This design was run with modified .lib files in place of the original ASAP7 PDK's. Gate delays, capacitances and power were changed (see the excerpt below), so these are not the results of the original ASAP7. The PDK's .lef, .gds and wire RC files are unchanged.

## src/rtl/chimp_board_engine.sv

```systemverilog
// Chimp-test memory game board engine.
// Clears a GRIDxGRID board, scatters numbers 1..L onto random free cells,
// then judges user clicks that must hit the numbers in ascending order.
// Numbers are visible until the first correct click and are revealed
// again once the round is won or lost.
module chimp_board_engine #(
  parameter  int GRID    = 8,
  parameter  int MAX_NUM = 31,
  localparam int CW      = $clog2(GRID),
  localparam int NW      = $clog2(MAX_NUM + 1)
) (
  input  logic            clk,
  input  logic            iResetn,
  input  logic            iStart,
  input  logic [NW-1:0]   iLevel,
  input  logic [2*CW-1:0] iRandNum,
  input  logic            iClickValid,
  input  logic [CW-1:0]   iBoxX,
  input  logic [CW-1:0]   iBoxY,
  input  logic [CW-1:0]   iRdX,
  input  logic [CW-1:0]   iRdY,
  output logic [NW+1:0]   oRdCell,
  output logic            oClickDone,
  output logic            oCorrect,
  output logic            oWin,
  output logic            oLose,
  output logic            oBusy,
  output logic [NW-1:0]   oNextNum
);

  localparam int CELLS = GRID * GRID;
  localparam int AW    = $clog2(CELLS);
  localparam int LAST  = CELLS - 1;
  localparam int LMAX  = (MAX_NUM < CELLS) ? MAX_NUM : CELLS;

  localparam logic [CW:0]   GRID_C = GRID[CW:0];
  localparam logic [AW-1:0] GRID_A = GRID[AW-1:0];
  localparam logic [AW-1:0] LAST_A = LAST[AW-1:0];
  localparam logic [NW-1:0] LMAX_N = LMAX[NW-1:0];

  typedef enum logic [2:0] {
    S_IDLE,
    S_CLEAR,
    S_LOAD,
    S_SHOW,
    S_PLAY,
    S_WIN,
    S_LOSE
  } state_t;

  state_t        state_q, state_d;
  logic [NW-1:0] level_q, level_d;
  logic [NW-1:0] count_q, count_d;
  logic [NW-1:0] next_q,  next_d;
  logic [AW-1:0] clr_q,   clr_d;

  // Each cell is {active, number}.
  logic [NW:0]   board [CELLS];

  logic          wr_en;
  logic [AW-1:0] wr_addr;
  logic [NW:0]   wr_data;
  logic          done_d;
  logic          correct_d;

  logic          shown;
  logic [CW-1:0] rand_x, rand_y;
  logic          rand_in;
  logic [AW-1:0] rand_addr;
  logic [NW:0]   rand_cell;
  logic          box_in;
  logic [AW-1:0] box_addr;
  logic [NW:0]   box_cell;
  logic          box_hit;
  logic          rd_in;
  logic [NW:0]   rd_cell;
  logic [NW-1:0] cnt_inc;

  function automatic logic in_grid(input logic [CW-1:0] x, input logic [CW-1:0] y);
    return ({1'b0, x} < GRID_C) && ({1'b0, y} < GRID_C);
  endfunction

  // Raster order: x runs fastest.
  function automatic logic [AW-1:0] cell_addr(input logic [CW-1:0] x, input logic [CW-1:0] y);
    return AW'(y) * GRID_A + AW'(x);
  endfunction

  function automatic logic [NW-1:0] clamp_level(input logic [NW-1:0] lv);
    if (lv == '0)         return NW'(1);
    else if (lv > LMAX_N) return LMAX_N;
    else                  return lv;
  endfunction

  assign rand_x    = iRandNum[CW-1:0];
  assign rand_y    = iRandNum[2*CW-1:CW];
  assign rand_in   = in_grid(rand_x, rand_y);
  assign rand_addr = cell_addr(rand_x, rand_y);
  assign rand_cell = board[rand_addr];
  assign cnt_inc   = count_q + NW'(1);

  assign box_in    = in_grid(iBoxX, iBoxY);
  assign box_addr  = cell_addr(iBoxX, iBoxY);
  assign box_cell  = board[box_addr];
  assign box_hit   = box_in && box_cell[NW] && (box_cell[NW-1:0] == next_q);

  assign rd_in     = in_grid(iRdX, iRdY);
  assign rd_cell   = board[cell_addr(iRdX, iRdY)];

  // Numbers are visible while loading/memorising and revealed at round end.
  assign shown     = (state_q == S_LOAD) || (state_q == S_SHOW) ||
                     (state_q == S_WIN)  || (state_q == S_LOSE);

  assign oBusy     = (state_q == S_CLEAR) || (state_q == S_LOAD);
  assign oWin      = (state_q == S_WIN);
  assign oLose     = (state_q == S_LOSE);
  assign oNextNum  = next_q;

  // Next-state, board write port and click judgement.
  always_comb begin
    // NOTE: every signal written here gets a default first, so no path can infer a latch.
    state_d   = state_q;
    level_d   = level_q;
    count_d   = count_q;
    next_d    = next_q;
    clr_d     = clr_q;
    wr_en     = 1'b0;
    wr_addr   = clr_q;
    wr_data   = '0;
    done_d    = 1'b0;
    correct_d = 1'b0;

    if (iStart) begin
      // A start always wins, including over a click in the same cycle.
      state_d = S_CLEAR;
      level_d = clamp_level(iLevel);
      count_d = '0;
      next_d  = NW'(1);
      clr_d   = '0;
    end else begin
      case (state_q)
        S_CLEAR: begin
          wr_en = 1'b1;
          clr_d = clr_q + AW'(1);
          if (clr_q == LAST_A) state_d = S_LOAD;
        end
        S_LOAD: begin
          // Out-of-range or occupied samples are silently dropped and retried.
          if (rand_in && !rand_cell[NW]) begin
            wr_en   = 1'b1;
            wr_addr = rand_addr;
            wr_data = {1'b1, cnt_inc};
            count_d = cnt_inc;
            if (cnt_inc == level_q) state_d = S_SHOW;
          end
        end
        S_SHOW, S_PLAY: begin
          if (iClickValid) begin
            done_d = 1'b1;
            if (box_hit) begin
              correct_d = 1'b1;
              wr_en     = 1'b1;
              wr_addr   = box_addr;
              wr_data   = {1'b0, box_cell[NW-1:0]};
              next_d    = next_q + NW'(1);
              state_d   = (box_cell[NW-1:0] == level_q) ? S_WIN : S_PLAY;
            end else begin
              state_d   = S_LOSE;
            end
          end
        end
        default: ;
      endcase
    end
  end

  // Round bookkeeping and registered click result.
  always_ff @(posedge clk or negedge iResetn) begin
    if (!iResetn) begin
      state_q    <= S_IDLE;
      level_q    <= NW'(1);
      count_q    <= '0;
      next_q     <= NW'(1);
      clr_q      <= '0;
      oClickDone <= 1'b0;
      oCorrect   <= 1'b0;
    end else begin
      // NOTE: non-blocking assignments so every register samples pre-edge values.
      state_q    <= state_d;
      level_q    <= level_d;
      count_q    <= count_d;
      next_q     <= next_d;
      clr_q      <= clr_d;
      oClickDone <= done_d;
      oCorrect   <= correct_d;
    end
  end

  // Board storage with its single write port.
  always_ff @(posedge clk or negedge iResetn) begin
    if (!iResetn) begin
      // NOTE: reset must wipe the whole board, so the storage is flops rather than a RAM.
      for (int i = 0; i < CELLS; i++) board[i] <= '0;
    end else if (wr_en) begin
      board[wr_addr] <= wr_data;
    end
  end

  // Registered display read; the shown bit is masked by the cell's active bit.
  always_ff @(posedge clk or negedge iResetn) begin
    if (!iResetn) begin
      oRdCell <= '0;
    end else if (rd_in) begin
      oRdCell <= {rd_cell[NW], rd_cell[NW] & shown, rd_cell[NW-1:0]};
    end else begin
      oRdCell <= '0;
    end
  end

endmodule

```

## config.mk

```make
export PLATFORM = asap7
export DESIGN_NAME = chimp_board_engine
export DESIGN_NICKNAME = d
export VERILOG_FILES = /design/src/rtl/chimp_board_engine.sv
export SDC_FILE = /design/constraint.sdc
export NUM_CORES = 1
export LEC_CHECK = 0
export BUFFER_PORTS_ARGS = -buffer_cell BUFx2_ASAP7_75t_R
export CORE_UTILIZATION = 35
export CORNER = WC
export DETAILED_ROUTE_END_ITERATION = 16
export GPL_TIMING_DRIVEN = 0
export PLACE_DENSITY = 0.53
export SLEW_MARGIN = 0
export SYNTH_ARGS = -nofsm -noshare
export SYNTH_HDL_FRONTEND = slang
export SYNTH_SLANG_ARGS = --single-unit
export WC_NLDM_LIB_FILES = /design/modified/asap7sc7p5t_AO_RVT_SS_nldm_211120.lib /design/modified/asap7sc7p5t_INVBUF_RVT_SS_nldm_220122.lib /design/modified/asap7sc7p5t_OA_RVT_SS_nldm_211120.lib /design/modified/asap7sc7p5t_SIMPLE_RVT_SS_nldm_211120.lib /design/modified/asap7sc7p5t_SEQ_RVT_SS_nldm_220123.lib
```

## constraint.sdc

```tcl
# times in ps, capacitances in fF
create_clock -name clk -period 1120 [get_ports clk]
set_clock_uncertainty 20 [all_clocks]
set_input_delay 0 -clock clk [delete_from_list [all_inputs] [get_ports clk]]
set_output_delay 0 -clock clk [all_outputs]
set_load 0.5 [all_outputs]
```

## asap7_excerpts/config.mk

```make
# From asap7/config.mk (excerpt)
# The design's config.mk overrides what is set with ?=.
export DONT_USE_CELLS          = *x1p*_ASAP7* *xp*_ASAP7*
export DONT_USE_CELLS          += SDF* ICG*
export IO_PLACER_H             ?= M4
export IO_PLACER_V             ?= M5
export MIN_ROUTING_LAYER       ?= M2
export MIN_CLK_ROUTING_LAYER   ?= M4
export MAX_ROUTING_LAYER       ?= M7
```

## asap7_excerpts/tech.lef

```lef
# From asap7/lef/asap7_tech_1x_201209.lef (excerpt)
LAYER M2
  TYPE ROUTING ;
  DIRECTION HORIZONTAL ;
  WIDTH 0.018 ;
  PITCH 0.045 0.036 ;
END M2
LAYER M3
  TYPE ROUTING ;
  DIRECTION VERTICAL ;
  PITCH 0.036 ;
  WIDTH 0.018 ;
END M3
LAYER M4
  TYPE ROUTING ;
  DIRECTION HORIZONTAL ;
  PITCH 0.048 ;
  WIDTH 0.024 ;
END M4
LAYER M5
  TYPE ROUTING ;
  DIRECTION VERTICAL ;
  PITCH 0.048 ;
  WIDTH 0.024 ;
END M5
LAYER M6
  TYPE ROUTING ;
  DIRECTION HORIZONTAL ;
  PITCH 0.064 ;
  WIDTH 0.032 ;
END M6
LAYER M7
  TYPE ROUTING ;
  DIRECTION VERTICAL ;
  PITCH 0.064 ;
  WIDTH 0.032 ;
  TYPE ROUTING ;
  DIRECTION VERTICAL ;
END M7
# From asap7/lef/asap7sc7p5t_28_R_1x_220121a.lef (excerpt)
SITE asap7sc7p5t
  CLASS CORE ;
  SIZE 0.054 BY 0.270 ;
END asap7sc7p5t
```

## asap7_excerpts/setRC.tcl

```tcl
# From asap7/setRC.tcl (excerpt)
# Resistance in kohm and capacitance in fF, per um of wire. Final timing uses extracted values instead.
set_layer_rc -layer M2 -resistance 4.62311E-02 -capacitance 1.84542E-01
set_layer_rc -layer M3 -resistance 3.63251E-02 -capacitance 1.53955E-01
set_layer_rc -layer M4 -resistance 2.03083E-02 -capacitance 1.89434E-01
set_layer_rc -layer M5 -resistance 1.93005E-02 -capacitance 1.71593E-01
set_layer_rc -layer M6 -resistance 1.18619E-02 -capacitance 1.76146E-01
set_layer_rc -layer M7 -resistance 1.25311E-02 -capacitance 1.47030E-01
set_wire_rc -signal -resistance 3.23151E-02 -capacitance 1.73323E-01
set_wire_rc -clock -resistance 5.13971E-02 -capacitance 1.44549E-01
```

## asap7_excerpts/modified/cells.lib

```liberty
/* modified .lib: these are not the original PDK's values */
/* An excerpt, not the whole library; the values are the modified ones that the flow read. Cells:
   for some kinds of gate, the type with the most instances after synthesis (run 1). Some cells of
   the worst setup path after layout (run 1) are included. Delay tables are given for some arcs of
   that path, cut to the rows and columns near its slews and loads. Where several tables fit an
   arc's edges, the slowest sets its delay; tables that set no delay on this path are left out.
   Further tables are examples, with their first few index points only. Units and nominal
   conditions, the same in each file, are given once. Everything else is left out. */
/* /design/modified/asap7sc7p5t_AO_RVT_SS_nldm_211120.lib (modified) */
library (asap7sc7p5t_AO_RVT_SS_nldm_211120) {
  delay_model : table_lookup;
  capacitive_load_unit (1,ff);
  leakage_power_unit : "1pW";
  time_unit : "1ps";
  voltage_unit : "1V";
  nom_voltage : 0.63;
  lu_table_template (delay_template_7x7_x1) {
    variable_1 : input_net_transition;
    variable_2 : total_output_net_capacitance;
  }
  power_lut_template (power_template_7x7_x1) {
    variable_1 : input_transition_time;
    variable_2 : total_output_net_capacitance;
  }
  cell (AOI21x1_ASAP7_75t_R) {
    area : 0.11664;
    leakage_power () {
      value : 922.473;
    }
    pin (Y) {
      direction : output;
      function : "(!A1 * !B) + (!A2 * !B)";
      timing () {
        related_pin : "B";
        timing_sense : negative_unate;
        timing_type : combinational;
        when : "(A1 * !A2)";
        cell_rise (delay_template_7x7_x1) {
          index_1 ("20, 40");
          index_2 ("0.36, 0.72, 1.44, 2.88");
          values ( \
            "14.3358, 16.3625, 20.3197, 28.1454", \
            "17.9847, 20.6597, 25.5, 33.4203" \
          );
        }
      }
      internal_power () {
        related_pin : "B";
        when : "(!A1 * !A2)";
        rise_power (power_template_7x7_x1) {
          index_1 ("5, 10, 20");
          index_2 ("0.36, 0.72, 1.44");
          values ( \
            "0.122398, 0.123896, 0.125354", \
            "0.120288, 0.121083, 0.123146", \
            "0.117854, 0.118636, 0.119548" \
          );
        }
      }
    }
    pin (A1) {
      direction : input;
      capacitance : 1.08092;
      rise_capacitance : 1.07185;
      fall_capacitance : 1.08092;
    }
    pin (A2) {
      direction : input;
      capacitance : 0.92962;
      rise_capacitance : 0.92962;
      fall_capacitance : 0.927258;
    }
    pin (B) {
      direction : input;
      capacitance : 1.11967;
      rise_capacitance : 1.11967;
      fall_capacitance : 1.11745;
    }
  }
}
/* /design/modified/asap7sc7p5t_INVBUF_RVT_SS_nldm_220122.lib (modified) */
library (asap7sc7p5t_INVBUF_RVT_SS_nldm_211120) {
  lu_table_template (delay_template_7x7_x1) {
    variable_1 : input_net_transition;
    variable_2 : total_output_net_capacitance;
  }
  cell (BUFx2_ASAP7_75t_R) {
    area : 0.0729;
    leakage_power () {
      value : 1471;
    }
    pin (Y) {
      direction : output;
      function : "A";
    }
    pin (A) {
      direction : input;
      capacitance : 0.54702;
      rise_capacitance : 0.54702;
      fall_capacitance : 0.546885;
    }
  }
  cell (BUFx4f_ASAP7_75t_R) {
    area : 0.11664;
    pin (Y) {
      direction : output;
      function : "A";
      timing () {
        related_pin : "A";
        timing_sense : positive_unate;
        timing_type : combinational;
        cell_fall (delay_template_7x7_x1) {
          index_1 ("40, 80");
          index_2 ("5.76, 11.52, 23.04");
          values ( \
            "34.826, 41.1503, 52.7288", \
            "43.5549, 50.0923, 61.9029" \
          );
        }
      }
    }
    pin (A) {
      direction : input;
      capacitance : 1.0245;
      rise_capacitance : 1.0245;
      fall_capacitance : 1.02364;
    }
  }
  cell (INVx1_ASAP7_75t_R) {
    area : 0.04374;
    leakage_power () {
      value : 353.579;
    }
    pin (Y) {
      direction : output;
      function : "!A";
      timing () {
        related_pin : "A";
        timing_sense : negative_unate;
        timing_type : combinational;
        cell_rise (delay_template_7x7_x1) {
          index_1 ("5, 10");
          index_2 ("0.72, 1.44, 2.88");
          values ( \
            "11.4264, 16.8168, 27.4605", \
            "13.4613, 18.8889, 29.5448" \
          );
        }
      }
    }
    pin (A) {
      direction : input;
      capacitance : 0.54404;
      rise_capacitance : 0.54404;
      fall_capacitance : 0.543425;
    }
  }
}
/* /design/modified/asap7sc7p5t_OA_RVT_SS_nldm_211120.lib (modified) */
library (asap7sc7p5t_OA_RVT_SS_nldm_211120) {
  lu_table_template (delay_template_7x7_x1) {
    variable_1 : input_net_transition;
    variable_2 : total_output_net_capacitance;
  }
  power_lut_template (power_template_7x7_x1) {
    variable_1 : input_transition_time;
    variable_2 : total_output_net_capacitance;
  }
  cell (OA211x2_ASAP7_75t_R) {
    area : 0.11664;
    leakage_power () {
      value : 1436.62;
    }
    pin (Y) {
      direction : output;
      function : "(A1 * B * C) + (A2 * B * C)";
      internal_power () {
        related_pin : "C";
        when : "(!A1 * A2 * B)";
        rise_power (power_template_7x7_x1) {
          index_1 ("5, 10");
          index_2 ("1.44, 2.88, 5.76");
          values ( \
            "0.111037, 0.113947, 0.118084", \
            "0.110515, 0.113433, 0.117609" \
          );
        }
      }
    }
    pin (A1) {
      direction : input;
      capacitance : 0.610899;
      rise_capacitance : 0.607573;
      fall_capacitance : 0.610899;
    }
    pin (A2) {
      direction : input;
      capacitance : 0.649894;
      rise_capacitance : 0.649894;
      fall_capacitance : 0.649287;
    }
    pin (B) {
      direction : input;
      capacitance : 0.492672;
      rise_capacitance : 0.492672;
      fall_capacitance : 0.485912;
    }
    pin (C) {
      direction : input;
      capacitance : 0.506461;
      rise_capacitance : 0.506461;
      fall_capacitance : 0.497163;
    }
  }
  cell (OAI21x1_ASAP7_75t_R) {
    area : 0.11664;
    pin (Y) {
      direction : output;
      function : "(!A1 * !A2) + (!B)";
      timing () {
        related_pin : "A1";
        timing_sense : negative_unate;
        timing_type : combinational;
        cell_fall (delay_template_7x7_x1) {
          index_1 ("40, 80, 160");
          index_2 ("1.44, 2.88, 5.76");
          values ( \
            "30.9252, 41.1772, 59.2995", \
            "39.7737, 52.3257, 73.0835", \
            "51.8543, 68.5412, 94.8938" \
          );
        }
      }
    }
    pin (A1) {
      direction : input;
      capacitance : 1.38812;
      rise_capacitance : 1.38812;
      fall_capacitance : 1.37495;
    }
    pin (A2) {
      direction : input;
      capacitance : 1.1804;
      rise_capacitance : 1.1804;
      fall_capacitance : 1.17787;
    }
    pin (B) {
      direction : input;
      capacitance : 1.57621;
      rise_capacitance : 1.57496;
      fall_capacitance : 1.57621;
    }
  }
}
/* /design/modified/asap7sc7p5t_SIMPLE_RVT_SS_nldm_211120.lib (modified) */
library (asap7sc7p5t_SIMPLE_RVT_SS_nldm_211120) {
  lu_table_template (delay_template_7x7_x1) {
    variable_1 : input_net_transition;
    variable_2 : total_output_net_capacitance;
  }
  cell (AND3x1_ASAP7_75t_R) {
    area : 0.08748;
    leakage_power () {
      value : 1507.8;
    }
    pin (Y) {
      direction : output;
      function : "(A * B * C)";
    }
    pin (A) {
      direction : input;
      capacitance : 0.647428;
      rise_capacitance : 0.645514;
      fall_capacitance : 0.647428;
    }
    pin (B) {
      direction : input;
      capacitance : 0.603137;
      rise_capacitance : 0.603137;
      fall_capacitance : 0.592341;
    }
    pin (C) {
      direction : input;
      capacitance : 0.602205;
      rise_capacitance : 0.602205;
      fall_capacitance : 0.589323;
    }
  }
  cell (AND5x2_ASAP7_75t_R) {
    area : 0.2916;
    pin (Y) {
      direction : output;
      function : "(A * B * C * D * E)";
      timing () {
        related_pin : "D";
        timing_sense : positive_unate;
        timing_type : combinational;
        cell_fall (delay_template_7x7_x1) {
          index_1 ("20, 40");
          index_2 ("5.76, 11.52");
          values ( \
            "56.038, 70.7836", \
            "62.975, 77.7301" \
          );
        }
      }
    }
    pin (A) {
      direction : input;
      capacitance : 1.09836;
      rise_capacitance : 1.09531;
      fall_capacitance : 1.09836;
    }
    pin (B) {
      direction : input;
      capacitance : 1.04442;
      rise_capacitance : 1.04442;
      fall_capacitance : 1.00799;
    }
    pin (C) {
      direction : input;
      capacitance : 1.07653;
      rise_capacitance : 1.07653;
      fall_capacitance : 1.03935;
    }
    pin (D) {
      direction : input;
      capacitance : 1.04074;
      rise_capacitance : 1.04074;
      fall_capacitance : 0.994929;
    }
    pin (E) {
      direction : input;
      capacitance : 1.02432;
      rise_capacitance : 1.02432;
      fall_capacitance : 0.97963;
    }
  }
  cell (NAND2x1_ASAP7_75t_R) {
    area : 0.08748;
    leakage_power () {
      value : 907.711;
    }
    pin (Y) {
      direction : output;
      function : "(!A) + (!B)";
      timing () {
        related_pin : "A";
        timing_sense : negative_unate;
        timing_type : combinational;
        cell_fall (delay_template_7x7_x1) {
          index_1 ("40, 80, 160, 320");
          index_2 ("0.72, 1.44, 2.88");
          values ( \
            "24.9238, 30.5041, 40.4046", \
            "31.723, 39.0944, 51.2463", \
            "39.2625, 49.827, 66.2527", \
            "45.803, 61.2019, 84.7776" \
          );
        }
      }
    }
    pin (A) {
      direction : input;
      capacitance : 1.15612;
      rise_capacitance : 1.15612;
      fall_capacitance : 1.11552;
    }
    pin (B) {
      direction : input;
      capacitance : 1.15556;
      rise_capacitance : 1.15544;
      fall_capacitance : 1.15556;
    }
  }
  cell (NOR2x1_ASAP7_75t_R) {
    area : 0.08748;
    leakage_power () {
      value : 1054.97;
    }
    pin (Y) {
      direction : output;
      function : "(!A * !B)";
      timing () {
        related_pin : "B";
        timing_sense : negative_unate;
        timing_type : combinational;
        cell_rise (delay_template_7x7_x1) {
          index_1 ("40, 80");
          index_2 ("1.44, 2.88");
          values ( \
            "21.4895, 29.5682", \
            "27.0341, 37.9696" \
          );
        }
      }
    }
    pin (A) {
      direction : input;
      capacitance : 1.19406;
      rise_capacitance : 1.15963;
      fall_capacitance : 1.19406;
    }
    pin (B) {
      direction : input;
      capacitance : 1.21368;
      rise_capacitance : 1.21368;
      fall_capacitance : 1.21149;
    }
  }
  cell (OR3x1_ASAP7_75t_R) {
    area : 0.08748;
    leakage_power () {
      value : 721.044;
    }
    pin (Y) {
      direction : output;
      function : "(A) + (B) + (C)";
      timing () {
        related_pin : "C";
        timing_sense : positive_unate;
        timing_type : combinational;
        cell_fall (delay_template_7x7_x1) {
          index_1 ("5, 10, 20, 40");
          index_2 ("2.88, 5.76, 11.52");
          values ( \
            "60.5742, 76.837, 106.885", \
            "61.8043, 78.0673, 108.114", \
            "63.8812, 80.136, 110.202", \
            "67.6972, 83.992, 114.028" \
          );
        }
      }
    }
    pin (A) {
      direction : input;
      capacitance : 0.543687;
      rise_capacitance : 0.543687;
      fall_capacitance : 0.542955;
    }
    pin (B) {
      direction : input;
      capacitance : 0.505794;
      rise_capacitance : 0.499266;
      fall_capacitance : 0.505794;
    }
    pin (C) {
      direction : input;
      capacitance : 0.50631;
      rise_capacitance : 0.497465;
      fall_capacitance : 0.50631;
    }
  }
  cell (TIEHIx1_ASAP7_75t_R) {
    area : 0.04374;
    leakage_power () {
      value : 0.56426;
    }
    pin (H) {
      direction : output;
      function : "1";
    }
  }
  cell (XNOR2x2_ASAP7_75t_R) {
    area : 0.16038;
    leakage_power () {
      value : 2558.37;
    }
    pin (Y) {
      direction : output;
      function : "(A * B) + (!A * !B)";
      timing () {
        related_pin : "A";
        timing_sense : positive_unate;
        timing_type : combinational;
        when : "B";
        cell_rise (delay_template_7x7_x1) {
          index_1 ("5, 10, 20");
          index_2 ("1.44, 2.88");
          values ( \
            "42.2159, 50.0069", \
            "43.9679, 51.7616", \
            "47.421, 55.2004" \
          );
        }
      }
    }
    pin (A) {
      direction : input;
      capacitance : 0.965344;
      rise_capacitance : 0.964473;
      fall_capacitance : 0.965344;
    }
    pin (B) {
      direction : input;
      capacitance : 0.918906;
      rise_capacitance : 0.918906;
      fall_capacitance : 0.827803;
    }
  }
}
/* /design/modified/asap7sc7p5t_SEQ_RVT_SS_nldm_220123.lib (modified) */
library (asap7sc7p5t_SEQ_RVT_SS_nldm_220123) {
  lu_table_template (delay_template_7x7) {
    variable_1 : input_net_transition;
    variable_2 : total_output_net_capacitance;
  }
  power_lut_template (passive_power_template_7x1) {
    variable_1 : input_transition_time;
  }
  cell (DFFASRHQNx1_ASAP7_75t_R) {
    area : 0.37908;
    leakage_power () {
      value : 2482.72;
    }
    pin (QN) {
      direction : output;
      function : "IQN";
      timing () {
        related_pin : "CLK";
        timing_sense : non_unate;
        timing_type : rising_edge;
        cell_rise (delay_template_7x7) {
          index_1 ("20, 40");
          index_2 ("2.88, 5.76, 11.52");
          values ( \
            "138.517, 168.641, 221.01", \
            "147.857, 177.992, 230.445" \
          );
        }
      }
    }
    pin (CLK) {
      direction : input;
      capacitance : 0.611915;
      rise_capacitance : 0.611915;
      fall_capacitance : 0.611088;
      internal_power () {
        when : "(!D * !RESETN * !SETN * !QN)";
        rise_power (passive_power_template_7x1) {
          index_1 ("5, 10");
          values ( \
            "0.146465, 0.14538" \
          );
        }
      }
    }
    pin (D) {
      direction : input;
      capacitance : 0.744214;
      rise_capacitance : 0.744214;
      fall_capacitance : 0.735587;
    }
    pin (RESETN) {
      direction : input;
      capacitance : 0.992675;
      rise_capacitance : 0.992675;
      fall_capacitance : 0.988503;
    }
    pin (SETN) {
      direction : input;
      capacitance : 1.44724;
      rise_capacitance : 1.44724;
      fall_capacitance : 1.44652;
    }
    ff (IQN,IQNN) {
      clear : "!SETN";
      clocked_on : "CLK";
      next_state : "!D";
      preset : "!RESETN";
    }
  }
}
```

Results with the modified .lib:
-- Word-level counts from Yosys, hierarchy flattened
Index checks and enable logic that the tools add are counted.
- add/sub/neg operators: 6
- magnitude comparators: 5
- eq/ne operators: 15
- mux-type cells: 50
- bitwise operators: 5
- reduce and logical (&&, ||, !) cells: 17
- operator list (kind ; number):
    $bwmux 384 ; 1
    $bmux 6 s6 ; 3
    $mux 6 ; 15
    $mux 5 ; 10
    $demux 6 s6 ; 1
    $ge 7x7->1 const B ; 4
    $not 6->7 ; 4
    $pmux 6 s2 ; 2
    $add 6x3->6 ; 3
    $eq 5x5->1 ; 3
    $mux 3 ; 5
    $add 5x1->5 const B ; 2
    $mux 1 ; 10
    $reduce_bool 2->1 ; 5
    $eq 3x3->1 const B ; 3
    $pmux 3 s3 ; 1
    $lt 7x1->1 const B ; 1
    $add 6x1->6 const B ; 1
    $eq 3x2->1 const B ; 2
    $eq 6x6->1 const B ; 1
    $ne 3x2->1 const B ; 2
    $ne 3x3->1 const B ; 2
    $logic_not 5->1 ; 1
    $reduce_and 5->1 ; 1
    11 further kinds ; 15
- bits in registers: 417

-- Longest topological paths before layout
Gate-level depths: netlist (run 1).
- word-level depth: 17
- mapped depth: 21

-- Worst setup path before layout (run 1)
No wires, ideal clock.
- kind: reg2reg
- start: reg board[125] (netlist name)
- end: reg board[65] (netlist name)
- data arrival time: 969.9 ps
- data required time: 1039.5 ps
- slack: 69.6 ps
- stages on the path, launching flop included: 17
- buffers on the path: 3
- period minus slack after synthesis: 1050.4 ps
- path through: DFFASRHQNx1 > NAND2x1 > OA211x2 > OR3x1 > OA211x2 > OA33x2 > AND3x1 > OA221x2 > AND5x2 > BUFx6f > OR3x1 > AND3x2 > OR4x1 > BUFx6f > BUFx6f > OR3x1 > OAI21x1
- word-level cells in the longest chain between the ends: 14
- elaborated cells on any way between the ends: 27
- RTL lines (element ; RTL line ; text):
    start, declared ; 58 ; logic [NW:0] board [CELLS];
    start signal, assigned by index ; 204 ; board[wr_addr] <= wr_data;
    $bmux 6 s6 ; 103 ; assign box_cell = board[box_addr];
    $mux 6 (not written as such) (2 in series) ; 103 ;
    $logic_and 1x1->1 ; 104 ; assign box_hit = box_in && box_cell[NW] && (box_cell[NW-1:0] == next_q);
    $mux 6 ; 159 ; if (box_hit) begin
    $mux 6 ; 157 ; if (iClickValid) begin
    $pmux 6 s2 ; 140 ; case (state_q)
    $mux 6 ; 132 ; if (iStart) begin
    $not 6->7 (not written as such) ; 204 ;
    $ge 7x7->1 (not written as such) / $lt 7x1->1 (equally long branches) ; 204 ;
    $logic_and 1x1->1 (not written as such) ; 204 ;
    $mux 6 (not written as such) ; 204 ;
    $demux 6 s6 ; 204 ;
    $bwmux 384 ; 204 ;
Parallel ways exist; a longest one is shown, timed or not. The select of a mux whose other input is x is not followed.
A chain may end at the register's enable or synchronous reset.

-- Worst setup path in the final report (run 1)
- start: reg board[289] (netlist name)
- end: reg board[130] (netlist name)
- word-level cells in the longest chain between the ends: 15
- elaborated cells on any way between the ends: 24
- RTL lines (element ; RTL line):
    $bmux 6 s6 (*) ; 103
    $mux 6 (not written as such) (*) (2 in series) ; 103
    $eq 5x5->1 (*) ; 104
    $logic_and 1x1->1 (*) ; 104
    $mux 6 ; 159
    $mux 6 ; 157
    $pmux 6 s2 ; 140
    $mux 6 ; 132
    $not 6->7 (not written as such) ; 204
    $ge 7x7->1 (not written as such) / $lt 7x1->1 (equally long branches) ; 204
    $logic_and 1x1->1 (not written as such) ; 204
    $mux 6 (not written as such) ; 204
    $demux 6 s6 ; 204
    $bwmux 384 ; 204
Every way passes the cells marked *; elsewhere a longest branch is shown, timed or not. The select of a mux whose other input is x is not followed.

-- The excerpt's cells in the synthesized netlist (run 1)
- instances and area (cell type ; number ; area (sq um)):
    DFFASRHQNx1 ; 417 ; 158.076
    NAND2x1 ; 353 ; 30.880
    OA211x2 ; 341 ; 39.774
    AOI21x1 ; 278 ; 32.426
    OR3x1 ; 271 ; 23.707
    INVx1 ; 264 ; 11.547
    BUFx2 ; 202 ; 14.726
    AND3x1 ; 137 ; 11.985
    NOR2x1 ; 102 ; 8.923
    OAI21x1 ; 97 ; 11.314
    BUFx4f ; 16 ; 1.866
    XNOR2x2 ; 11 ; 1.764
    AND5x2 ; 1 ; 0.292
    TIEHIx1 ; 1 ; 0.044
    types not in the excerpt (33) ; 709 ; 75.349
    all cells ; 3200 ; 422.674

-- Cell delays on the worst setup path of the routed design (run 1)
Extracted parasitics: loads include the wires, and delays are computed at the effective capacitance, not at the whole load.
- kind: reg2reg
- clock arrival at the launching flip-flop: 131.7 ps
- arc by arc (cell type ; arc ; edges ; input wire delay (ps) ; slew at the input (ps) ; fanout ; output load (fF) ; cell delay (ps) ; arrival at the output (ps)):
    DFFASRHQNx1 ; CLK -> QN ; rise -> rise ; 0.0 ; 25.2 ; 3 ; 5.41 ; 167.0 ; 298.7
    NAND2x1 ; A -> Y ; rise -> fall ; 1.0 ; 133.6 ; 1 ; 0.58 ; 35.0 ; 334.6
    OA211x2 ; C -> Y ; fall -> fall ; 0.0 ; 34.7 ; 1 ; 1.09 ; 89.8 ; 424.4
    OR5x1 ; D -> Y ; fall -> fall ; 0.2 ; 31.1 ; 1 ; 3.30 ; 99.7 ; 524.3
    NOR2x1 ; B -> Y ; fall -> rise ; 1.0 ; 57.9 ; 2 ; 2.71 ; 32.0 ; 557.3
    OAI21x1 ; A1 -> Y ; rise -> fall ; 0.4 ; 43.8 ; 2 ; 3.43 ; 45.4 ; 603.1
    OA222x2 ; B1 -> Y ; fall -> fall ; 1.0 ; 74.7 ; 2 ; 1.83 ; 95.6 ; 699.7
    AND5x2 ; D -> Y ; fall -> fall ; 0.2 ; 34.6 ; 3 ; 3.73 ; 55.7 ; 755.6
    BUFx6f ; A -> Y ; fall -> fall ; 0.7 ; 28.0 ; 4 ; 3.39 ; 25.9 ; 782.2
    OR3x1 ; C -> Y ; fall -> fall ; 0.4 ; 11.1 ; 2 ; 3.76 ; 66.8 ; 849.4
    AND3x2 ; B -> Y ; fall -> fall ; 0.2 ; 54.5 ; 8 ; 6.22 ; 52.7 ; 902.4
    OR3x1 ; C -> Y ; fall -> fall ; 1.5 ; 39.8 ; 3 ; 5.01 ; 78.7 ; 982.6
    BUFx4f ; A -> Y ; fall -> fall ; 2.1 ; 68.3 ; 10 ; 21.17 ; 53.1 ; 1037.8
    BUFx3 ; A -> Y ; fall -> fall ; 4.3 ; 57.1 ; 10 ; 9.02 ; 45.5 ; 1087.5
    OA21x2 ; A2 -> Y ; fall -> fall ; 0.7 ; 32.3 ; 1 ; 1.27 ; 60.8 ; 1148.9
    AOI21x1 ; B -> Y ; fall -> rise ; 0.1 ; 23.5 ; 1 ; 1.05 ; 19.0 ; 1168.0
- data arrival time: 1168.1 ps
- data required time: 1172.7 ps
- slack: 4.5 ps

Results with the modified .lib:
==> summary.md, run 1 <==
| Metric | Value |
|---|---|
| Outcome | finished clean |
| Yosys warning count | 1 |
| Max-Slew Margin vs Limit | 0.0844 |
| IR drop worst, VDD | 0.977 mV |
| Delay contributed by the slowest stage of the critical path | 167 ps |
| Router iterations before antenna repair | 5 |
| Slew at the pin with the worst max-slew slack | 293 ps |
| Cells taking the most area after synthesis | DFFASRHQNx1, OA211x2, AOI21x1 |
| Number of synthesized register bits | 417 |
| Area share of the leading cell type in the synthesized netlist | 0.374 |
| Number of placed instances, taps included | 3,979 |
| Number of different library cells in the post-synthesis netlist | 47 |
| Gpl congestion | 0.713 |
| Clock Sink Count | 417 |
| Initial drt markers | 1,268 |
| TritonCTS clock tree | built |
| Antenna violation net count after detailed routing | 0 |
| Maximum clock path buffer count | 3 |
| Number of global-route vias before repair | 30,300 |
| Buffer and inverter count on the worst path | 3 |
| I/O Buffers | 35 |
| Most used standard cell by instance count after synthesis | DFFASRHQNx1 |
| Wire length of the first global-routing pass | 24,400 um |
| Clock edge transition at the registers on the reported setup and hold paths | 25 ps |
| Netlist area before placement | 423 um^2 |
| Largest net degree at the start of global routing | 67 |
| Top-level port count | 44 |
| Count of final max-slew check failures | 0 |
| Critical Path Fanout Max | 10 |
| Setup TNS | 0 ps |
| Cell seen most often among critical-path stages | OR3x1 |
| Max-capacitance violation count | 0 |
| Final net count | 3,883 |
| Worst hold slack | 9.86 ps |
| Chip width | 36.8 um |
| Most frequent cells after synthesis | DFFASRHQNx1, NAND2x1, OA211x2, AOI21x1, OA21x2 |
| Latest clock arrival within the worst-skew pair | 134 ps |
| Vias per cell | 9.19 |
| Top cell type by total area after synthesis | DFFASRHQNx1 |
| Area of the core | 1200 um^2 |
| Total setup violations reported at the end of the flow | 0 |
| Fillcell total | 6,389 |
| Cell chosen for the clock root | BUFx8 |
| DPL Wire Length | 13,800 um |
| Number of standard cells after synthesis | 3,200 |
| Initial Util | 0.352 |
| Gr usage total | 0.159 |
| Aggregate routed wire length | 18,700 um |
| Async S/R FF share, synth | 1.00 |
| Kind of cell adding the most delay to the critical path | simple AND/OR/NAND/NOR gates |
| P_leak | 3640 nW |
| Launching element type of the critical path | register |
| Sequential Area | 158 um^2 |
| Count of placed standard cells in the final layout, fillers left out | 4,199 |
| Residual overflow from global routing | 0 |
| Number of rows created at floorplan | 128 |
| Average cell area after synthesis | 0.132 um^2 |
| Signed area change from the synthesized netlist to the final layout | 14.8% |
| CTS Buf Count | 28 |
| Diode count | 0 |
| Data required time of the worst path | 1173 ps |
| Hold crit path type | in -> async |
| Routed wire per std cell | 4.45 um |
| Residual DRC | 0 |
| Ratio of total power to cell area | 1590 nW/um^2 |
| Path type of the worst setup path | reg -> reg |
| Post-synthesis sequential area ratio | 0.374 |
| Predominant post-synthesis flop cell | DFFASRHQNx1 |
| Share of cells above drive strength 1 | 0.343 |
| Area of the die | 1350 um^2 |
| Number of H-tree levels | 1 |
| Crit share post-route | 0.996 |
| Chip height | 36.8 um |
| Sequence of cells on the critical path | NAND2x1 -> OA211x2 -> OR5x1 -> NOR2x1 -> OAI21x1 -> OA222x2 -> AND5x2 -> BUFx6f -> OR3x1 -> AND3x2 -> OR3x1 -> BUFx4f -> BUFx3 -> OA21x2 -> AOI21x1 |
| Vias post-DR | 38,600 |
| Multi-input combinational cell area | 228 um^2 |
| Critical path endpoint category | register |
| Cell type of the slowest stage on the worst timing path | DFFASRHQNx1 |
| Achievable clock frequency | 896 MHz |
| Worst R2R Setup Slack | 5 ps |
| Clock period minus final worst setup slack | 1115 ps |
| Final hold viol count | 0 |
| WP data arrival | 1168 ps |
flip-flops by register name (all words and copies together) (netlist names):
register	flops
board	384
clr_q	6
count_q	5
level_q	5
oClickDone	1
oCorrect	1
oNextNum	5
oRdCell	7
state_q	3
worst min-delay path, delay by kind of cell:
kind                   cells  cell delay [ps]
buffers and inverters     10              223
cell families (layout without fill, tap and decap cells):
logic type / count (synthesis) / in the layout / share of synthesized area
AOI/OAI and AO/OA: 1192 / 1192 / 0.313
xor gates and xnor gates: 17 / 17 / 0.00645
buffers and inverters: 567 / 829 / 0.0886
DFF: 417 / 417 / 0.374
other: 1 / 417 / 0.000103
and+or+nand+nor: 1006 / 1006 / 0.218
worst paths after layout:
check                                         end  cells after the start              startpoint
setup / recovery           board[130]$_DFFE_PN0P_                     15  board[289]$_DFFE_PN0P_
hold / removal               oRdCell[5]$_DFF_PN0_                     10                 iResetn
setup reg to reg           board[130]$_DFFE_PN0P_                     15  board[289]$_DFFE_PN0P_
hold reg to reg             board[46]$_DFFE_PN0P_                      1   board[46]$_DFFE_PN0P_
max in group asynchronous  board[105]$_DFFE_PN0P_                     14                 iResetn
min in group clk             oRdCell[6]$_DFF_PN0_                      5                 iRdX[2]
metal layers:
metal	routed length, um	GRT usage	part of all wire
M2	6350	0.355	0.34
M3	8470	0.304	0.45
M4	3000	0.0811	0.16
M5	775	0.0418	0.041
M6	28	0.000642	0.0015
M7	63	0.00410	0.0034
where the power goes:
group	switching [mW]	internal, mW
Sequential	0.0185	0.213
Clock	0.174	0.171
Combinational	0.126	0.0652
Total	0.319	0.449
final cells by class:
type,count,share of cell area
Sequential cell,417,0.326
Tap cell,321,0.0193
Multi-Input combinational cell,2215,0.470
Tie cell,417,0.0376
Inverter,269,0.0248
Clock inverter,12,0.00511
Timing Repair Buffer,210,0.0384
Clock buffer,40,0.0243
Buffer,298,0.0546
what timing repair did:
action	4_1_cts	5_1_grt
pin swaps	4	17
hold buffers	70	0
setup buffers	56	42
hold endpoints to repair	253	0
setup endpoints to repair	333	313
per-stage QoR:
stage	area [um^2]	setup WS (ps)	util	total power, mW
finish	485	4.54	0.404	0.772
global route	485	-0.711	0.404	0.787
CTS	481	-0.662	0.401	0.763
detailed placement	456	-59.6	0.380	0.412
global placement	453	-817	0.377	0.415
floorplan	441	69.6	-	0.359
cells in the final DEF (no fill, tap or decap), types with 20 or more instances in the layout:
cell         instances
AND3x1             133
OA21x2             272
OAI21x1             97
BUFx4f              20
OA211x2            341
AO21x1             160
DFFASRHQNx1        417
BUFx16f             25
NAND2x1            353
OR4x1               25
OR3x1              267
NOR2x2              35
NOR2x1              96
INVx1              252
TIEHIx1            417
BUFx2              372
BUFx3               77
OR2x2               28
AOI21x1            278
AND2x2              22
Power figures use the tool's default switching activity.
==> inputs of run 2 (changes only) <==
--- a/config.mk
+++ b/config.mk
@@ -5,12 +5,13 @@
 export SDC_FILE = /design/constraint.sdc
 export NUM_CORES = 1
 export LEC_CHECK = 0
-export BUFFER_PORTS_ARGS = -buffer_cell BUFx2_ASAP7_75t_R
 export CORE_UTILIZATION = 35
 export CORNER = WC
 export DETAILED_ROUTE_END_ITERATION = 16
+export DONT_BUFFER_PORTS = 1
 export GPL_TIMING_DRIVEN = 0
-export PLACE_DENSITY = 0.53
+export PLACE_DENSITY = 0.52
+export REMOVE_ABC_BUFFERS = 1
 export SLEW_MARGIN = 0
 export SYNTH_ARGS = -nofsm -noshare
 export SYNTH_HDL_FRONTEND = slang
==> constraint.sdc (replaced) <==
# times in ps, capacitances in fF
create_clock -name clk -period 1449 [get_ports clk]
set_clock_uncertainty 20 [all_clocks]
set_input_delay 0 -clock clk [delete_from_list [all_inputs] [get_ports clk]]
set_output_delay 0 -clock clk [all_outputs]
set_load 0.5 [all_outputs]
Results with the modified .lib:
==> summary.md, run 2 (synthesis gave the netlist of run 1 again) <==
| Metric | Value |
|---|---|
| Outcome | finished, violations left (was finished clean) |
| Failing checks | slew limit |
| Latest clock arrival within the worst-skew pair | 126 ps (was 134 ps) |
| Final net count | 3,674 (was 3,883) |
| M2 Routed Length | 5240 um (was 6350 um) |
| Launching element type of the critical path | input pin (was register) |
| Signed area change from the synthesized netlist to the final layout | 13.3% (was 14.8%) |
| Router iterations before antenna repair | 6 (was 5) |
| Switching power | 0.221 mW (was 0.319 mW) |
| Internal Pwr Total | 0.350 mW (was 0.449 mW) |
| Largest register by flop count | board (unchanged) |
| Area of the die | 1350 um^2 (unchanged) |
| Vias post-DR | 33,900 (was 38,600) |
| Clock period minus final worst setup slack | 1398 ps |
| Critical Path Fanout Max | 89 (was 10) |
| Path type of the worst setup path | in -> reg (was reg -> reg) |
| Residual DRC | 0 (unchanged) |
| Post-layout util | 0.399 (was 0.404) |
| CTS hold repair buffers | 90 (was 70) |
| Gpl congestion | 0.590 (was 0.713) |
| Slew at the pin with the worst max-slew slack | 328 ps (was 293 ps) |
| Top-level port count | 44 (unchanged) |
| Worst flop-to-flop path endpoint | board[295]$_DFFE_PN0P_ (was board[130]$_DFFE_PN0P_) |
| Final worst-path setup slack | 51.4 ps (was 4.54 ps) |
| Worst setup slack after placement | 1.82 ps (was -59.6 ps) |
| Launch point of the worst reg-to-reg path | board[41]$_DFFE_PN0P_ (was board[289]$_DFFE_PN0P_) |
| Total setup violations reported at the end of the flow | 0 (unchanged) |
| Aggregate routed wire length | 13,500 um (was 18,700 um) |
| Ratio of total power to cell area | 1200 nW/um^2 (was 1590 nW/um^2) |
| TritonCTS clock tree | built (unchanged) |
| GR M3 Demand/Resource | 0.240 (was 0.304) |
| Number of H-tree levels | 1 (unchanged) |
| M4 wirelength from detailed routing | 1310 um (was 3000 um) |
| Seq pwr share | 0.313 (was 0.300) |
| Worst R2R Setup Slack | 67 ps (was 5 ps) |
| Number of rows created at floorplan | 128 (unchanged) |
| Combinational share of power | 0.219 (was 0.252) |
| DPL Wire Length | 9120 um (was 13,800 um) |
| Most used cells in the layout excluding fill and tap cells | DFFASRHQNx1, TIEHIx1, NAND2x1, OA211x2, AOI21x1 (was DFFASRHQNx1, TIEHIx1, BUFx2, NAND2x1, OA211x2) |
| Routing usage on M4 | 0.0232 (was 0.0811) |
| Reg2Reg Depth | 21 (was 15) |
| Unrepaired setup endpoints after global routing | false |
| Gr usage total | 0.116 (was 0.159) |
| Critical path endpoint category | register (unchanged) |
| WP data arrival | 1437 ps (was 1168 ps) |
| Chip width | 36.8 um (unchanged) |
| CTS Buf Count | 28 (unchanged) |
| Area of the core | 1200 um^2 (unchanged) |
| Chip height | 36.8 um (unchanged) |
| Initial drt markers | 825 (was 1,268) |
| Achievable clock frequency | 715 MHz |
| Count of final max-slew check failures | 12 (was 0) |
| Routed wire per std cell | 3.38 um (was 4.45 um) |
| Maximum clock path buffer count | 3 (unchanged) |
| Proportion of power drawn by the clock network | 0.468 (was 0.448) |
| Clock edge transition at the registers on the reported setup and hold paths | 21 ps (was 25 ps) |
| Max reg flops | 384 (unchanged) |
| Leading registers by flop count | board: 384 flops, oRdCell: 7 flops, clr_q: 6 flops (unchanged) |
| Cell chosen for the clock root | BUFx8 (unchanged) |
| Busiest layer in global routing | M2 (unchanged) |
| Diode count | 0 (unchanged) |
| I/O Buffers | 0 (was 35) |
| Post-CTS setup-driven buffer insertion count | 0 (was 56) |
| Wire length of the first global-routing pass | 19,000 um (was 24,400 um) |
| Final hold viol count | 0 (unchanged) |
| Vias per cell | 8.50 (was 9.19) |
| Overall power after layout | 0.575 mW (was 0.772 mW) |
| Clock Sink Count | 417 (unchanged) |
| Initial Util | 0.352 (unchanged) |
| M2 Use GR | 0.285 (was 0.355) |
| Number of global-route vias before repair | 28,100 (was 30,300) |
| Max-capacitance violation count | 0 (unchanged) |
| Max-Slew Margin vs Limit | -0.0237 (was 0.0844) |
| Antenna violation net count after detailed routing | 0 (unchanged) |
| Fraction of power spent switching nets | 0.384 (was 0.413) |
| Data required time of the worst path | 1489 ps (was 1173 ps) |
| P_leak | 3710 nW (was 3640 nW) |
| Hold crit path type | in -> async (unchanged) |
| Share of cells above drive strength 1 | 0.299 (was 0.343) |
| IR drop worst, VDD | 0.942 mV (was 0.977 mV) |
| Worst hold slack | 7.31 ps (was 9.86 ps) |
| Residual overflow from global routing | 0 (unchanged) |
| Largest net degree at the start of global routing | 150 (was 67) |
| Crit share post-route | 0.965 |
| M3 wire len | 6640 um (was 8470 um) |
==> run 2: worst max-delay path by stage <==
stage | from | slack (ps) | end | cells after the start
finish | iBoxX[0] | 51 | board[55]$_DFFE_PN0P_ | 21
global route | board[41]$_DFFE_PN0P_ | 58 | board[295]$_DFFE_PN0P_ | 21
CTS | board[41]$_DFFE_PN0P_ | 108 | board[295]$_DFFE_PN0P_ | 21
detailed placement | iBoxX[0] | 2 | board[59]$_DFFE_PN0P_ | 20
global placement | iRandNum[0] | -876 | board[221]$_DFFE_PN0P_ | 13
floorplan | board[173]$_DFFE_PN0P_ | -234 | board[193]$_DFFE_PN0P_ | 13
==> run 2: through the flow <==
stage	std cells	setup TNS (ps)	instance area, um^2
after floorplan	3318	-54534	415
after global placement	3639	-279236	425
after detailed placement	3841	0	456
after CTS	3983	0	476
after global routing	3990	0	479
final	3990	0	479
==> run 2: worst max-delay path, stage by stage <==
cell	delay, ps
BUFx24	29
BUFx24	47
BUFx24	46
INVx6	82
BUFx16f	48
OA211x2	100
OR3x1	63
OA211x2	85
OR3x1	61
AO22x1	59
XNOR2x2	74
AND5x2	111
AND2x2	79
OA21x2	98
OR3x1	96
BUFx6f	48
BUFx4f	33
BUFx6f	28
BUFx3	32
NOR2x1	44
OAI21x1	41
==> run 2: routing by layer <==
layer	part of all wire	vias to the layer above
M7	0.0015	-
M2	0.39	19900
M5	0.020	13
M4	0.097	158
M3	0.49	2136
M6	0.00037	6
M1	-	11700
==> run 2: power groups by stage <==
stage                     clock [mW]  combinational [mW]  sequential (mW)
after floorplan                    0              0.0788            0.181
after global placement             0              0.0959            0.184
after detailed placement           0               0.118            0.183
after CTS                      0.271               0.123            0.180
after global routing           0.279               0.131            0.180
final                          0.269               0.126            0.180
==> run 2: final cells by class <==
| cell class | count | area, um^2 |
|---|---|---|
| inverter | 269 | 12.0 |
| tie | 417 | 18.2 |
| clock inverter | 9 | 1.14 |
| sequential | 417 | 158 |
| timing repair buffer | 299 | 40.4 |
| tap | 321 | 9.36 |
| clock buffer | 43 | 12.6 |
| fill | 6065 | 721 |
| multi-input combinational | 2215 | 227 |
==> inputs of run 3 (changes only) <==
--- a/config.mk
+++ b/config.mk
@@ -5,6 +5,8 @@
 export SDC_FILE = /design/constraint.sdc
 export NUM_CORES = 1
 export LEC_CHECK = 0
+export ABC_AREA = 1
+export CORE_MARGIN = 1
 export CORE_UTILIZATION = 35
 export CORNER = WC
 export DETAILED_ROUTE_END_ITERATION = 16
Results with the modified .lib:
==> summary.md, run 3 <==
| Metric | Value |
|---|---|
| Outcome | finished, violations left (unchanged) |
| Failing checks | slew limit (unchanged) |
| Fraction of the mapped netlist area in compound gates | 0.403 (was 0.313) |
| Final hold viol count | 0 (unchanged) |
| Chip width | 39.4 um (was 36.8 um) |
| Number of synthesized register bits | 417 (unchanged) |
| Predominant post-synthesis flop cell | DFFASRHQNx1 (unchanged) |
| Worst R2R Setup Slack | 358 ps (was 67 ps) |
| Residual DRC | 0 (unchanged) |
| Launch point of the worst reg-to-reg path | board[326]$_DFFE_PN0P_ (was board[41]$_DFFE_PN0P_) |
| Async S/R FF share, synth | 1.00 (unchanged) |
| Residual overflow from global routing | 0 (unchanged) |
| Vias post-DR | 36,200 (was 33,900) |
| Final net count | 4,273 (was 3,674) |
| Most used cells in the layout excluding fill and tap cells | AOI21x1, INVx1, DFFASRHQNx1, TIEHIx1, NOR2x1 (was DFFASRHQNx1, TIEHIx1, NAND2x1, OA211x2, AOI21x1) |
| Top-level port count | 44 (unchanged) |
| Post-synthesis share of cell area spent on full adders, half adders and majority gates | 0 (unchanged) |
| Internal Pwr Total | 0.375 mW (was 0.350 mW) |
| Hold crit path type | in -> reg (was in -> async) |
| Crit share post-route | 0.780 (was 0.965) |
| Cells taking the most area after synthesis | DFFASRHQNx1, AOI21x1, NOR2x1 (was DFFASRHQNx1, OA211x2, AOI21x1) |
| Top cell type by total area after synthesis | DFFASRHQNx1 (unchanged) |
| Post-CTS setup-driven buffer insertion count | 0 (unchanged) |
| Average cell area after synthesis | 0.129 um^2 (was 0.132 um^2) |
| Initial drt markers | 507 (was 825) |
| Antenna violation net count after detailed routing | 0 (unchanged) |
| Number of rows created at floorplan | 138 (was 128) |
| Ratio of total power to cell area | 1370 nW/um^2 (was 1200 nW/um^2) |
| Achievable clock frequency | 885 MHz (was 715 MHz) |
| Area of the die | 1550 um^2 (was 1350 um^2) |
| Maximum clock path buffer count | 3 (unchanged) |
| Routed wire per std cell | 3.03 um (was 3.38 um) |
| Latest clock arrival within the worst-skew pair | 132 ps (was 126 ps) |
| Fraction of power spent switching nets | 0.492 (was 0.384) |
| Yosys warning count | 1 (unchanged) |
| Netlist area before placement | 490 um^2 (was 423 um^2) |
| Most common cell after layout, fill and taps aside | AOI21x1 |
| Clock Sink Count | 417 (unchanged) |
| Post-synthesis sequential area ratio | 0.323 (was 0.374) |
| Most used standard cell by instance count after synthesis | AOI21x1 (was DFFASRHQNx1) |
| Switching power | 0.367 mW (was 0.221 mW) |
| Leading registers by flop count | board: 384 flops, oRdCell: 7 flops, clr_q: 6 flops (unchanged) |
| Critical Path Fanout Max | 87 (was 89) |
| Most frequent cells after synthesis | AOI21x1, INVx1, DFFASRHQNx1, NOR2x1, OA21x2 (was DFFASRHQNx1, NAND2x1, OA211x2, AOI21x1, OA21x2) |
| Largest register by flop count | board (unchanged) |
| Unrepaired setup endpoints after global routing | false (unchanged) |
| Dominant combinational cell family by area after synthesis | compound AO/OA/AOI/OAI gates (unchanged) |
| TritonCTS clock tree | built (unchanged) |
| Proportion of power drawn by the clock network | 0.362 (was 0.468) |
| Critical path startpoint | iBoxX[0] (unchanged) |
| CTS Buf Count | 30 (was 28) |
| Router iterations before antenna repair | 5 (was 6) |
| Fillcell total | 6,974 (was 6,065) |
| Max-capacitance violation count | 0 (unchanged) |
| Data required time of the worst path | 1501 ps (was 1489 ps) |
| Combinational share of power | 0.405 (was 0.219) |
| Seq pwr share | 0.233 (was 0.313) |
| Max reg flops | 384 (unchanged) |
| Chip height | 39.4 um (was 36.8 um) |
| Launching element type of the critical path | input pin (unchanged) |
| Clock edge transition at the registers on the reported setup and hold paths | 21 ps (about the same) |
| Diode count | 0 (unchanged) |
| Gr usage total | 0.106 (was 0.116) |
| Path type of the worst setup path | in -> reg (unchanged) |
| IR drop worst, VDD | 0.870 mV (was 0.942 mV) |
| WP data arrival | 1183 ps (was 1437 ps) |
| Worst flop-to-flop path endpoint | board[2]$_DFFE_PN0P_ (was board[295]$_DFFE_PN0P_) |
| Number of standard cells after synthesis | 3,805 (was 3,200) |
| Count of final max-slew check failures | 82 (was 12) |
| Number of global-route vias before repair | 30,800 (was 28,100) |
| Share of cells above drive strength 1 | 0.177 (was 0.299) |
| Basic-gate share of the synthesized area counting and, or, nand and nor cells | 0.136 (was 0.218) |
| Post-layout util | 0.392 (was 0.399) |
| Initial Util | 0.352 (about the same) |
| Critical path endpoint category | register (unchanged) |
| Area share of the leading cell type in the synthesized netlist | 0.323 (was 0.374) |
| Worst Hold Launch | iRdX[1] |
| Total setup violations reported at the end of the flow | 0 (unchanged) |
| Worst setup slack after placement | 293 ps (was 1.82 ps) |
| Largest net degree at the start of global routing | 161 (was 150) |
| Gpl congestion | 0.557 (was 0.590) |
| I/O Buffers | 0 (unchanged) |
| Worst hold slack | 11.5 ps (was 7.31 ps) |
| Signed area change from the synthesized netlist to the final layout | 11.3% (was 13.3%) |
| Number of H-tree levels | 1 (unchanged) |
| Aggregate routed wire length | 14,000 um (was 13,500 um) |
| Wire length of the first global-routing pass | 20,200 um (was 19,000 um) |
| CTS hold repair buffers | 121 (was 90) |
| Vias per cell | 7.83 (was 8.50) |
| P_leak | 4080 nW (was 3710 nW) |
| Max-Slew Margin vs Limit | -0.318 (was -0.0237) |
| Reg2Reg Depth | 23 (was 21) |
| Min-Delay Path Depth | 7 |
| Number of different library cells in the post-synthesis netlist | 40 (was 47) |
| Final worst-path setup slack | 319 ps (was 51.4 ps) |
| Cell chosen for the clock root | BUFx8 (unchanged) |
| Area of the core | 1390 um^2 (was 1200 um^2) |
| Clock period minus final worst setup slack | 1130 ps (was 1398 ps) |
| Min-Delay Endpoint | oRdCell[1]$_DFF_PN0_ |
| DPL Wire Length | 9290 um (was 9120 um) |
| Slew at the pin with the worst max-slew slack | 422 ps (was 328 ps) |
| Setup TNS | 0 ps (unchanged) |
| Xor-xnor portion of the synthesized cell area | 0.00524 (was 0.00645) |
-- run 3: changes by cell type in the layout (fill, tap and decap cells not counted), moves of 51 or more --
cell / change
AOI22x1: +144
AND3x1: -102
OA21x2: -96
INVx1: +399
AOI21x1: +803
OAI21x1: -88
NAND2x1: -204
NOR2x1: +241
OR3x1: -244
BUFx4f: -51
OA211x2: -336
AND2x2: +66
-- run 3: cells by family after synthesis --
logic type             after synthesis
AO/OA/AOI/OAI                     1658
other                                1
XOR/XNOR                            16
flip-flops                         417
AND/OR/NAND/NOR                    715
buffers and inverters              998
-- run 3: cell type report --
class,instances,area (um^2),area share
clock buffer,44,12.3,0.0226
clock inverter,12,1.87,0.00342
inverter,679,30.3,0.0556
multi-input combinational,2389,267,0.489
sequential,417,158,0.290
tap,346,10.1,0.0185
tie,417,18.2,0.0335
timing repair buffer,312,47.6,0.0874
-- run 3: worst max-delay path, stage by stage --
cell and delay, ps:
BUFx24 34, BUFx24 57, INVx6 174, AOI21x1 36, AOI221x1 38, INVx1 30
AOI21x1 26, AOI21x1 18, INVx1 29, NOR2x1 35, INVx2 22, AOI21x1 16
NOR2x1 25, NOR2x2 22, AND3x2 51, AO21x1 40, AOI21x1 66, NOR3x1 58
BUFx6f 39, BUFx6f 30, BUFx6f 28, BUFx6f 26, BUFx6f 28, BUFx6f 30
AND2x2 53, AOI21x1 22
-- run 3: per-layer routing --
| layer | up-vias | track usage | routed length (um) |
|---|---|---|---|
| M1 | 12900 | - | - |
| M2 | 21400 | 0.265 | 5630 |
| M3 | 1750 | 0.219 | 6960 |
| M4 | 136 | 0.0174 | 1140 |
| M5 | 2 | 0.0122 | 244 |
| M6 | 0 | 0 | 1 |
| M7 | - | 0 | 0 |
-- run 3: through the flow --
stage / cell area [um^2] / std cells / power, mW
floorplan: 473 / 3902 / 0.381
global placement: 483 / 4248 / 0.421
detailed placement: 519 / 4431 / 0.466
CTS: 542 / 4608 / 0.745
global route: 545 / 4616 / 0.776
finish: 545 / 4616 / 0.746
-- run 3: worst max path at each step --
stage,endpoint,slack [ps],cells past startpoint
CTS,board[1]$_DFFE_PN0P_,380,23
global placement,board[355]$_DFFE_PN0P_,-389,13
finish,board[2]$_DFFE_PN0P_,319,26
floorplan,board[337]$_DFFE_PN0P_,158,15
global route,board[1]$_DFFE_PN0P_,286,25
detailed placement,board[2]$_DFFE_PN0P_,293,25
-- run 3: power by group through the flow --
stage | clock network, mW | registers (mW) | logic, mW
2_1_floorplan | 0 | 0.174 | 0.207
3_3_place_gp | 0 | 0.176 | 0.245
3_5_place_dp | 0 | 0.176 | 0.290
4_1_cts | 0.274 | 0.173 | 0.298
5_1_grt | 0.282 | 0.175 | 0.318
6_report | 0.270 | 0.173 | 0.302
